[src/rtl/enc_gate_ctrl.sv]
`default_nettype none
// ============================================================================
// Module      : enc_gate_ctrl
// Description : Gated encoder pulse counter. Counts ENCA rising edges over a
//               programmable window and hands results over a valid/ack pair.
// Revision    : 1.0 - initial release
// ============================================================================
module enc_gate_ctrl #(
  parameter int CNT_W = 16,
  parameter int WIN_W = 16
) (
  input  logic             clk,
  input  logic             rst,
  input  logic             en,
  input  logic [WIN_W-1:0] win_len,
  input  logic             ENCA,
  output logic [CNT_W-1:0] cnt_out,
  output logic             cnt_valid,
  input  logic             cnt_ack,
  output logic             ovf,
  output logic             lost,
  output logic             busy
);

  typedef enum logic [1:0] {
    IDLE  = 2'd0,
    ARM   = 2'd1,
    COUNT = 2'd2
  } state_t;

  localparam logic [CNT_W-1:0] C_CNT_MAX = '1;
  localparam logic [WIN_W-1:0] C_WIN_MIN = WIN_W'(2);
  localparam logic [WIN_W-1:0] C_WIN_ONE = WIN_W'(1);

  state_t           r_state;
  logic             r_busy;
  logic             r_sync1;
  logic             r_sync2;
  logic             r_sync_d;
  logic [CNT_W-1:0] r_pulse;
  logic             r_win_ovf;
  logic [WIN_W-1:0] r_win_cnt;
  logic [CNT_W-1:0] r_cnt_out;
  logic             r_cnt_valid;
  logic             r_ovf;
  logic             r_lost;

  logic             w_edge;
  logic             w_sat;
  logic [CNT_W-1:0] w_pulse_next;
  logic             w_ovf_next;
  logic [WIN_W-1:0] w_win_eff;
  logic             w_last;
  logic             w_ack_ok;

  assign w_edge       = r_sync2 & ~r_sync_d;
  assign w_sat        = (r_pulse == C_CNT_MAX);
  assign w_pulse_next = (w_edge && !w_sat) ? (r_pulse + CNT_W'(1)) : r_pulse;
  assign w_ovf_next   = r_win_ovf | (w_edge & w_sat);
  // Windows shorter than two cycles are stretched to two.
  assign w_win_eff    = (win_len < C_WIN_MIN) ? C_WIN_MIN : win_len;
  assign w_last       = (r_state == COUNT) && (r_win_cnt == C_WIN_ONE);
  assign w_ack_ok     = cnt_ack && r_cnt_valid;

  always_ff @(posedge clk) begin
    if (rst) begin
      r_sync1  <= 1'b0;
      r_sync2  <= 1'b0;
      r_sync_d <= 1'b0;
    end else begin
      r_sync1  <= ENCA;
      r_sync2  <= r_sync1;
      r_sync_d <= r_sync2;
    end
  end

  always_ff @(posedge clk) begin
    if (rst) begin
      r_state   <= IDLE;
      r_busy    <= 1'b0;
      r_pulse   <= '0;
      r_win_ovf <= 1'b0;
      r_win_cnt <= '0;
    end else begin
      case (r_state)
        IDLE: begin
          if (en) begin
            r_state <= ARM;
            r_busy  <= 1'b1;
          end
        end
        ARM: begin
          r_win_cnt <= w_win_eff;
          r_pulse   <= '0;
          r_win_ovf <= 1'b0;
          r_state   <= COUNT;
          r_busy    <= 1'b1;
        end
        COUNT: begin
          if (r_win_cnt == C_WIN_ONE) begin
            // Last cycle: result is captured by the output block; restart or stop.
            r_pulse   <= '0;
            r_win_ovf <= 1'b0;
            if (en) begin
              r_win_cnt <= w_win_eff;
            end else begin
              r_win_cnt <= '0;
              r_state   <= IDLE;
              r_busy    <= 1'b0;
            end
          end else if (!en) begin
            r_pulse   <= '0;
            r_win_ovf <= 1'b0;
            r_win_cnt <= '0;
            r_state   <= IDLE;
            r_busy    <= 1'b0;
          end else begin
            r_win_cnt <= r_win_cnt - C_WIN_ONE;
            r_pulse   <= w_pulse_next;
            r_win_ovf <= w_ovf_next;
          end
        end
        default: begin
          r_state <= IDLE;
          r_busy  <= 1'b0;
        end
      endcase
    end
  end

  always_ff @(posedge clk) begin
    if (rst) begin
      r_cnt_out   <= '0;
      r_cnt_valid <= 1'b0;
      r_ovf       <= 1'b0;
      r_lost      <= 1'b0;
    end else begin
      if (w_last) begin
        r_cnt_out   <= w_pulse_next;
        r_ovf       <= w_ovf_next;
        r_cnt_valid <= 1'b1;
      end else if (w_ack_ok) begin
        r_cnt_valid <= 1'b0;
      end
      // An overwrite of an unconsumed result beats a concurrent clear.
      if (w_last && r_cnt_valid && !cnt_ack) begin
        r_lost <= 1'b1;
      end else if (w_ack_ok) begin
        r_lost <= 1'b0;
      end
    end
  end

  assign cnt_out   = r_cnt_out;
  assign cnt_valid = r_cnt_valid;
  assign ovf       = r_ovf;
  assign lost      = r_lost;
  assign busy      = r_busy;

endmodule
`default_nettype wire

[config.mk]
export PLATFORM = asap7
export DESIGN_NAME = enc_gate_ctrl
export DESIGN_NICKNAME = d
export VERILOG_FILES = /design/src/rtl/enc_gate_ctrl.sv
export SDC_FILE = /design/constraint.sdc
export NUM_CORES = 1
export LEC_CHECK = 0
export ABC_CLOCK_PERIOD_IN_PS = 250
export BUFFER_PORTS_ARGS = -buffer_cell BUFx2_ASAP7_75t_R
export CORE_MARGIN = 1
export CORE_UTILIZATION = 30
export CORNER = BC
export DETAILED_ROUTE_END_ITERATION = 8
export PLACE_DENSITY_LB_ADDON = 0.15
export REMOVE_ABC_BUFFERS = 1
export SKIP_CTS_REPAIR_TIMING = 1
export SLEW_MARGIN = 5
export SYNTH_ARGS = -nofsm -noshare
export SYNTH_HDL_FRONTEND = slang
export SYNTH_SLANG_ARGS = --single-unit
[constraint.sdc]
# times in ps, capacitances in fF
create_clock -name clk -period 250 [get_ports clk]
set_input_delay 12.5 -clock clk [delete_from_list [all_inputs] [get_ports clk]]
set_output_delay 12.5 -clock clk [all_outputs]
set_load 2 [all_outputs]
==> impl_results.md <==
* Status: complete, no violations
* Avg WL per Cell at 2.16 µm
* Largest family of logic cells by synthesized area: simple AND/OR/NAND/NOR gates
* Latest clock arrival within the worst-skew pair at 47 ps
* Dpl ws at 15.6 ps
* Gr usage total at 0.0674
* DRT Wirelength at 1.27 mm
* Vias in the first global route at 3,802
* Die X-Extent at 15.2 µm
* Fin crit share at 0.928
* Startpoint Class: register
* Cell Pwr Density at 15,300 nW/µm²
* Adder-Cell Fraction of Synth Area at 0
* Post-synth ARST share at 0
* Area after DPL at 57.8 µm²
* CTS tree: done
* Yosys reg bits at 58
* Final WS setup at 18.1 ps
* Slew Limit Fails at 0
* Leak Pwr at 39.2 nW
* Worst Hold Class: in -> reg
* Core area at 170 µm²
* Yosys warns at 1
* Fin cells at 586
* Sequential area share after synthesis at 0.324
* IO buf count at 40
* Avg Cell Area, Syn at 0.125 µm²
* Post-synthesis compound-gate area fraction at 0.279
* Hold depth at 3
* Drt first-iter violations at 136
* Die ar. at 231 µm²
* Element type at the critical path end: register
* RSZ-0062 raised after global routing: no
* Largest net degree at the start of global routing at 56
* Max Clk Rate at 4310 MHz
* Setup Skew at 2.73 ps
* Rel. slew slack at 0.653
* Simple-Gate Fraction of Synth Area at 0.285
* Crit-path max FO at 26
* Via count at 4,302
* Final Hold Vio Count at 0
* Layout area overhead at 17.9%
* CTS max path bufs at 2
* Drt first pass iters at 4
* Initial core utilization at 0.307
* Worst-Margin Slew at 111 ps
* Max Cap Violations at 0
* GPL Wtd Cong at 0.536
* Antenna cells at 0
* Via/cell ratio at 7.34
* Tot Pwr at 0.942 mW
* CP Data Required Time at 289 ps
* Share of cells above drive strength 1 at 0.376
* Final Setup Violations at 0
* CTS Root Cell: BUFx4
* Commonest non-fill, non-tap cell in the layout: BUFx2
* Most frequent cells in the layout: BUFx2 (60), DFFHQNx1 (58), INVx1 (41)
* Clk slew on worst S/H paths at 16 ps
* Dpl hpwl at 852 µm
* XOR/XNOR Fraction of Synth Area at 0.0307
* DRC viols at 0
* Clock H-tree levels at 3
* Setup TNS at 0 ps
* Max VDD drop at 4460 µV
* Fin crit period at 232 ps
* CTS Buf Count at 9
* Mapped cell area at 52.2 µm²
* Die Y at 15.2 µm
* Fillers at 830
* I/O pin total at 41
* Final nets at 506
* GRT overflow at 0
* Synth Flop Type: DFFHQNx1
* Post-synth cell types at 35
* Fin area at 61.6 µm²
* Crit path DAT at 271 ps
* Critical path class: reg -> reg
* R2r worst-path depth at 6
* Post-Synthesis Cells at 419
* Placed cells at 550
* Antenna Violating Nets Remaining at 0
* Row count at 48
* First-pass GRT wire length at 1.93 mm
* Clock Sink Count at 58
==> per-stage QoR <==
stage	util	hold slack [ps]
after global placement	0.340	26.7
after global routing	0.362	0.207
final	0.362	2.65
after floorplan	-	7.23
after detailed placement	0.340	26.5
after CTS	0.354	-26.3
==> sequential cells by signal (all words and copies together), names as in the netlist, 2 cells and up <==
signal	flops
cnt_out	16
r_pulse	16
r_state	2
r_win_cnt	16
==> cells in the mapped netlist, types with 2 or more instances <==
library cell | instances | area (µm²)
AND5x1 | 8 | 0.933
XNOR2x2 | 8 | 1.28
AND2x2 | 18 | 1.57
AO221x1 | 13 | 1.90
AND4x2 | 2 | 0.233
DFFHQNx1 | 58 | 16.9
OR4x1 | 11 | 1.12
BUFx3 | 5 | 0.437
OR5x1 | 3 | 0.350
AOI211x1 | 9 | 1.57
OR3x1 | 15 | 1.31
AO21x1 | 19 | 1.66
NOR2x1 | 29 | 2.54
OA211x2 | 19 | 2.22
AND4x1 | 13 | 1.33
AO32x1 | 16 | 1.87
OA21x2 | 24 | 2.45
BUFx6f | 2 | 0.292
AND3x1 | 36 | 3.15
AOI21x1 | 9 | 1.05
OR2x2 | 5 | 0.437
NAND2x1 | 13 | 1.14
BUFx2 | 23 | 1.68
NAND3x1 | 2 | 0.321
AO22x1 | 3 | 0.394
INVx1 | 41 | 1.79
OAI21x1 | 6 | 0.700
XOR2x2 | 2 | 0.321
==> path summary, 6_finish.rpt <==
| check | start | end | slack [ps] |
|---|---|---|---|
| worst min-delay path | en | r_state[0] | 3 |
| worst max register to register | r_win_cnt[6] | cnt_out[5] | 18 |
| worst max-delay path | r_win_cnt[6] | cnt_out[5] | 18 |
| worst min register to register | r_sync1 | r_sync2 | 34 |
==> worst max-delay path, stage by stage (launching register included) <==
cell,delay [ps]
DFFHQNx1,46
AND4x2,35
AND5x2,46
AND3x1,23
BUFx6f,20
AND5x1,31
AO221x2,17
==> kinds of logic (layout without fill, tap and decap cells) <==
logic type,Yosys count,count (layout)
buffers and inverters,72,143
XOR/XNOR,10,10
AND/OR/NAND/NOR,157,157
flip-flops,58,58
AO/OA/AOI/OAI,122,122
==> report_power, final <==
part	leakage [nW]	switching, mW	internal [mW]	total [mW]
combinational	27.7	0.0967	0.0873	0.184
clock	2.05	0.145	0.240	0.385
sequential	9.52	0.00941	0.363	0.373
==> routing by layer <==
metal | GRT usage | wire (µm)
M5 | 0.0279 | 49
M6 | 0 | 0
M3 | 0.119 | 562
M2 | 0.168 | 551
M4 | 0.0153 | 102
M7 | 0 | 0
==> area by class of cell <==
class                           count  area [µm²]  area share
Multi-Input combinational cell    289        31.1       0.504
Sequential cell                    58        16.9       0.275
Timing Repair Buffer               85        6.62       0.107
Tap cell                           96        2.80      0.0454
Clock buffer                       15        2.29      0.0372
Inverter                           42        1.85      0.0301
Clock inverter                      1      0.0729     0.00118
Note: power is estimated with default switching activity, not from simulation.
